File: config.mk
export PLATFORM = ihp-sg13g2
export DESIGN_NAME = mem_arbiter
export DESIGN_NICKNAME = d
export VERILOG_FILES = /design/src/rtl/mem_arbiter.sv
export SDC_FILE = /design/constraint.sdc
export NUM_CORES = 1
export LEC_CHECK = 0
export BUFFER_PORTS_ARGS = -buffer_cell sg13g2_buf_2
export CORE_UTILIZATION = 48
export DETAILED_ROUTE_END_ITERATION = 10
export HOLD_SLACK_MARGIN = 0.1
export PLACE_DENSITY = 0.8
export SLEW_MARGIN = 20
export SYNTH_ARGS = -nofsm -noshare
export SYNTH_HDL_FRONTEND = slang
export SYNTH_SLANG_ARGS = --single-unit
File: constraint.sdc
create_clock -name clk -period 3.13 [get_ports clk]
set_input_delay 0 -clock clk [delete_from_list [all_inputs] [get_ports clk]]
set_output_delay 0 -clock clk [all_outputs]
set_load 0.02 [all_outputs]
File: src/rtl/mem_arbiter.sv
// Arbiter that shares a single memory port between instruction fetch and data access.
// Define MEM_ARBITER_FAIR_EN to alternate grants under contention; by default data always wins.
module mem_arbiter (
  input  logic        clk,
  input  logic        reset,
  input  logic        if_req,
  input  logic [31:0] if_addr,
  output logic [31:0] if_rdata,
  output logic        if_done,
  input  logic        d_read,
  input  logic        d_write,
  input  logic [31:0] d_addr,
  input  logic [31:0] d_wdata,
  input  logic [3:0]  d_byteenable,
  output logic [31:0] d_rdata,
  output logic        d_done,
  output logic [31:0] mem_address,
  output logic        mem_read,
  output logic        mem_write,
  output logic [31:0] mem_writedata,
  output logic [3:0]  mem_byteenable,
  input  logic [31:0] mem_readdata,
  input  logic        mem_waitrequest,
  input  logic        halt,
  output logic        active,
  output logic [2:0]  dbg_state_o
);

  // Handshake: a requester holds its request until its done pulse and drops it
  // the cycle after; the memory side accepts a strobe in any cycle where
  // mem_waitrequest is low, and strobes stay stable until then.

  typedef enum logic [2:0] {
    S_IDLE   = 3'd0,
    S_FETCH  = 3'd1,
    S_DATA   = 3'd2,
    S_RESP   = 3'd3,
    S_HALTED = 3'd4
  } state_e;

  state_e      state_q;
  logic [31:0] mem_address_q;
  logic        mem_read_q;
  logic        mem_write_q;
  logic [31:0] mem_writedata_q;
  logic [3:0]  mem_byteenable_q;
  logic [31:0] if_rdata_q;
  logic [31:0] d_rdata_q;
  logic        if_done_q;
  logic        d_done_q;
  logic        active_q;
  logic        data_pend;
  logic        grant_data_d;

  assign data_pend = d_read | d_write;

`ifdef MEM_ARBITER_FAIR_EN
  // 1 = data was granted last, 0 = fetch was granted last
  logic last_grant_q;
  assign grant_data_d = data_pend & (~if_req | ~last_grant_q);
`else
  assign grant_data_d = data_pend;
`endif

  always_ff @(posedge clk or posedge reset) begin
    if (reset) begin
      state_q          <= S_IDLE;
      mem_address_q    <= 32'h0;
      mem_read_q       <= 1'b0;
      mem_write_q      <= 1'b0;
      mem_writedata_q  <= 32'h0;
      mem_byteenable_q <= 4'h0;
      if_rdata_q       <= 32'h0;
      d_rdata_q        <= 32'h0;
      if_done_q        <= 1'b0;
      d_done_q         <= 1'b0;
      active_q         <= 1'b1;
`ifdef MEM_ARBITER_FAIR_EN
      last_grant_q     <= 1'b0;
`endif
    end else begin
      if_done_q <= 1'b0;
      d_done_q  <= 1'b0;
      case (state_q)
        S_IDLE: begin
          if (halt) begin
            state_q  <= S_HALTED;
            active_q <= 1'b0;
          end else if (grant_data_d) begin
            state_q          <= S_DATA;
            mem_address_q    <= d_addr;
            mem_writedata_q  <= d_wdata;
            mem_byteenable_q <= d_byteenable;
            // A simultaneous read and write request is served as a write.
            mem_write_q      <= d_write;
            mem_read_q       <= ~d_write;
`ifdef MEM_ARBITER_FAIR_EN
            last_grant_q     <= 1'b1;
`endif
          end else if (if_req) begin
            state_q          <= S_FETCH;
            mem_address_q    <= if_addr;
            mem_writedata_q  <= 32'h0;
            mem_byteenable_q <= 4'hF;
            mem_read_q       <= 1'b1;
            mem_write_q      <= 1'b0;
`ifdef MEM_ARBITER_FAIR_EN
            last_grant_q     <= 1'b0;
`endif
          end
        end
        S_FETCH: begin
          if (!mem_waitrequest) begin
            if_rdata_q <= mem_readdata;
            mem_read_q <= 1'b0;
            if_done_q  <= 1'b1;
            state_q    <= S_RESP;
          end
        end
        S_DATA: begin
          if (!mem_waitrequest) begin
            if (mem_read_q) begin
              d_rdata_q <= mem_readdata;
            end
            mem_read_q  <= 1'b0;
            mem_write_q <= 1'b0;
            d_done_q    <= 1'b1;
            state_q     <= S_RESP;
          end
        end
        S_RESP: begin
          if (halt) begin
            state_q  <= S_HALTED;
            active_q <= 1'b0;
          end else begin
            state_q <= S_IDLE;
          end
        end
        S_HALTED: begin
          state_q  <= S_HALTED;
          active_q <= 1'b0;
        end
        default: begin
          state_q <= S_IDLE;
        end
      endcase
    end
  end

  assign mem_address    = mem_address_q;
  assign mem_read       = mem_read_q;
  assign mem_write      = mem_write_q;
  assign mem_writedata  = mem_writedata_q;
  assign mem_byteenable = mem_byteenable_q;
  assign if_rdata       = if_rdata_q;
  assign d_rdata        = d_rdata_q;
  assign if_done        = if_done_q;
  assign d_done         = d_done_q;
  assign active         = active_q;
  assign dbg_state_o    = state_q;

endmodule

# After elaboration in Yosys (flattened, before gate mapping)
# Index checks and enable logic that the tools add are counted.
# word_totals
regBits	140
inputBits	139
out_inout_bits	140
wordCells	65
# op_classes
eq_ne	10
mux	26
bitwise	4
reduce_logical	14
# ops
op	count
two-way mux 32 bit	4
two-way mux 3 bit	5
case mux 3 bit (4 select lines)	1
two-way mux 1 bit	11
two-way mux 4 bit	2
AND reduction 4 bit	2
nonzero test 2 bit	4
equality test 3 x 2 -> 1 bit, second input constant	2
!= test 2 bit, second input constant	3
case mux 1 bit (2 select lines)	3
AND reduction 2 bit	3
AND reduction 3 bit	2
!= test 4 bit, second input constant	1
OR reduction 2 bit	2
equality test 3 x 1 -> 1 bit, second input constant	1
equality test 3 bit, second input constant	1
logical NOT 3 bit	1
!= test 3 bit, second input constant	1
NOT 1 bit	3
!= test 2 x 1 -> 1 bit, second input constant	1
OR 1 bit	1

# Logic depth before layout (Yosys ltp)
# depth
depth_word	4
depth_mapped	8
mapped_depth_nobuf	4

# Worst setup path after synthesis
# Ideal clock, no wire load.
# synth_timing
path_type	flip-flop to flip-flop
startpoint	register state_q[1], in the netlist dbg_state_o[1]
endpoint	register mem_writedata_q[0], in the netlist mem_writedata[0]
setup_time_ps	117
arrival_ps	934
t_required_ps	3013
path_slack_ps	2080
path_stages_with_launch	9
path_buffers	4
synth_period_minus_slack_ps	1050
path_cell_list	dfrbpq_1 buf_8 or4_1 buf_4 nor2_2 buf_8 buf_8 a22oi_1 inv_1
# synth_via
elab_chain_len	2
# synth_rtl
item	line_no	text
from (decl)	41	state_e state_q;
from (signal assigned)	67	state_q <= S_IDLE;
from (signal assigned)	87	state_q <= S_HALTED;
from (signal assigned)	90	state_q <= S_DATA;
logical NOT 3 bit	84	case (state_q)
AND reduction 3 bit (no line)	n/a	
to (signal assigned)	92	mem_writedata_q <= d_wdata;
to (decl)	45	logic [31:0] mem_writedata_q;
# No other way between the ends.
# A chain may end at the register's enable or synchronous reset.

# Worst setup path after layout
# Same ends and word-level chain as after synthesis.

==> flow_summary.toml <==
[global_routing]
grt_start_max_net_pins = 17
track_usage = 0.139
grt_pass1_wl_mm = 50.7
first_global_vias = 6171
antenna_found_initial = 0
overflow = 0

[sta]
relSlewSlack = 0.891
final.period_utilization = 0.656
rsz0062_at_grt = "no"
final-hold-violation-count = 0
fmax_mhz = 487
finalSetupViolCount = 0
fin_skew_ps = 7.60
fin_hold_ws_ps = 203
tightest_slew_ps = 274
finalMaxSlewViolations = 0
drv_fanout = 1
final.setup.tns_ps = 0
min_period_ps = 2050

[critical_path]
critical_path_required_ps = 3370
crit_chain = "buf_1 -> nor4_2 -> nand2b_1 -> buf_1 -> buf_1 -> buf_1 -> a22oi_1 -> dlygate4sd3_1 -> inv_1"
reg2regPathDepth = 9
worstSetupPathType = "reg2reg"
r2r-start = "dbg_state_o[1]"
critPathMaxFanout = 8
worstSetupStartpoint = "dbg_state_o[1]"
reg2reg_to = "mem_writedata[0]"
crit_arrival_ps = 2290
crit_end = "mem_writedata[0]"
cp.depth = 9
slowest_delay_ps = 420
cp_top_family = "buffers and inverters"
cp_common_cell = "buf_1"
worst_setup_path_end_kind = "register"
crit_slowest_cell = "dlygate4sd3_1"
crit_buf_inv = 6
critPathLaunchType = "register"
r2r_slack_ps = 1080

[detailed_routing]
drt_iter0_drc = 465
viasPerCell = 6.23
wl_mm = 34.9
ant_nets = 0
avgRoutedWirePerCell_um = 36.5
vias = 5951
drc = 0
dr.pass1.iters = 5

[floorplan]
io_pins = 279
dieWidth_um = 181
core_region_area_um2 = 21000
num_rows = 38
die_h_um = 181
initial_core_util = 0.491
tap_cells = 0
dieArea_um2 = 32900

[yosys]
synth_area_per_cell_um2 = 23.1
synth.distinct_cells = 25
synthCells = 446
synthTopCellsByArea = "dfrbpq_1 67%, mux2_1 11%, a22oi_1 7.3%, o21ai_1 3.4%, nand2_1 2.4%"
ys_warn_count = 1
synth_top_cell_area_share = 0.667
syn-num-nets = 585
seq_area_frac_synth = 0.667
yosys_register_bits = 140
yosysTopAreaCell = "dfrbpq_1"
synth_area_um2 = 10300

[power_and_ir_drop]
p_per_area_nw_per_um2 = 495
p_leak_uw = 0.473
peakVddDrop_mv = 6.14

[cells_and_area]
fin_util = 0.798
fill_cells = 644
antenna_cells = 0
syn_to_final_growth_pct = 62.6
drive_above_1_share = 0.347
fin_nets = 1084
multiInputGateArea_um2 = 2770
seqCellArea_um2 = 6860

[cts]
cts_resized = 0
cts_max_level = 5
cts-root-buf = "buf_8"
clk_pin_slew_ps = 30
clock_latency_ps = 360
cts_tree = "built"
cts.sinks = 140
cts_buffers = 49
clock_path_buffers = 3

[run_status]
violations = "fanout limit"
status = "finished with violations"

[worst_hold_path]
holdCritPathClass = "in2reg"

[flow_run]
cap_violations = 0

[placement]
port_buffers = 278
dpl.hpwl_mm = 20.7
gp_congestion = 0.645
## how the worst min path moves through the flow
stage / startpoint / to / slack (ps) / depth (start not counted)
final: mem_waitrequest / d_done / 200 / 3
after global placement: mem_waitrequest / d_done / 170 / 2
after CTS: d_wdata[11] / mem_writedata[11] / 180 / 4
after floorplan: mem_waitrequest / d_done / 70 / 1
after global routing: d_wdata[19] / mem_writedata[19] / 190 / 4
after detailed placement: mem_waitrequest / d_done / 180 / 2
## cell type report
class,instances,share of cell area
Clock inverter,12,0.00390
Clock buffer,49,0.0899
Inverter,44,0.0143
Multi-Input combinational cell,230,0.166
Timing Repair Buffer,480,0.316
Sequential cell,140,0.410
## stage by stage
step	instance area [µm²]	setup WS, ps	cells	total power, µW
detailed placement	12800	1440	750	5790
floorplan	10300	533	446	4910
CTS	16700	1280	955	8130
global placement	12800	1520	750	5720
global route	16700	955	955	8560
finish	16700	1080	955	8290
## state kept, by name, indices dropped and copies added, names as in the netlist
signal and cells:
active 1, d_done 1, d_rdata 32, dbg_state_o 3, if_done 1, if_rdata 32
mem_address 32, mem_byteenable 4, mem_read 1, mem_write 1, mem_writedata 32
## timing repair
action | 4_1_cts | 5_1_grt
setup buffers | 0 | 0
endpoints found under the hold margin | 143 | 0
hold buffers | 144 | 0
## logic make-up after synthesis
kind of cell / after synthesis / share of synthesized area
simple gates: 56 / 0.0462
buf+inv: 76 / 0.0640
flops: 140 / 0.667
xor+xnor: 1 / 0.00141
mux: 65 / 0.115
compound gates: 108 / 0.107
## layer usage
layer	wire length, µm	GRT usage
Metal5	16	0
Metal4	2550	0.0201
Metal3	14800	0.203
Metal2	17600	0.352
## worst reg2reg max path, stage delays in order (launching register included)
cell and delay (ps):
dfrbpq_1 180, buf_1 150, nor4_2 210, nand2b_1 210, buf_1 200, buf_1 180
buf_1 190, a22oi_1 140, dlygate4sd3_1 420, inv_1 40
## power by group
part | switching, µW | total (µW) | internal [µW]
combinational | 1250 | 2220 | 975
clock | 662 | 2190 | 1520
sequential | 346 | 3880 | 3540
total | 2260 | 8290 | 6040
## Yosys cell counts
cell	number
buf_1	8
or3_1	1
or2_1	2
inv_1	44
buf_2	11
a22oi_1	69
nor2b_1	2
a21oi_1	1
mux2_1	65
nor2_2	1
o21ai_1	38
nor2_1	4
and2_1	1
nor4_2	1
nand2_2	1
xor2_1	1
nand3b_1	1
nor3_1	2
buf_8	8
or4_1	1
dfrbpq_1	140
nor3_2	1
nand2b_1	4
nand2_1	34
buf_4	5
## placed cells by master, fill, tap and decap left out, drive strengths merged
| cell type | instances |
|---|---|
| a21oi | 1 |
| a22oi | 69 |
| and2 | 1 |
| buf | 385 |
| dfrbpq | 140 |
| dlygate4sd3 | 144 |
| inv | 56 |
| mux2 | 65 |
| nand2 | 35 |
| nand2b | 4 |
| nand3b | 1 |
| nor2 | 5 |
| nor2b | 2 |
| nor3 | 3 |
| nor4 | 1 |
| o21ai | 38 |
| or2 | 2 |
| or3 | 1 |
| or4 | 1 |
| xor2 | 1 |
No activity file was read; power rests on OpenSTA's default activity.
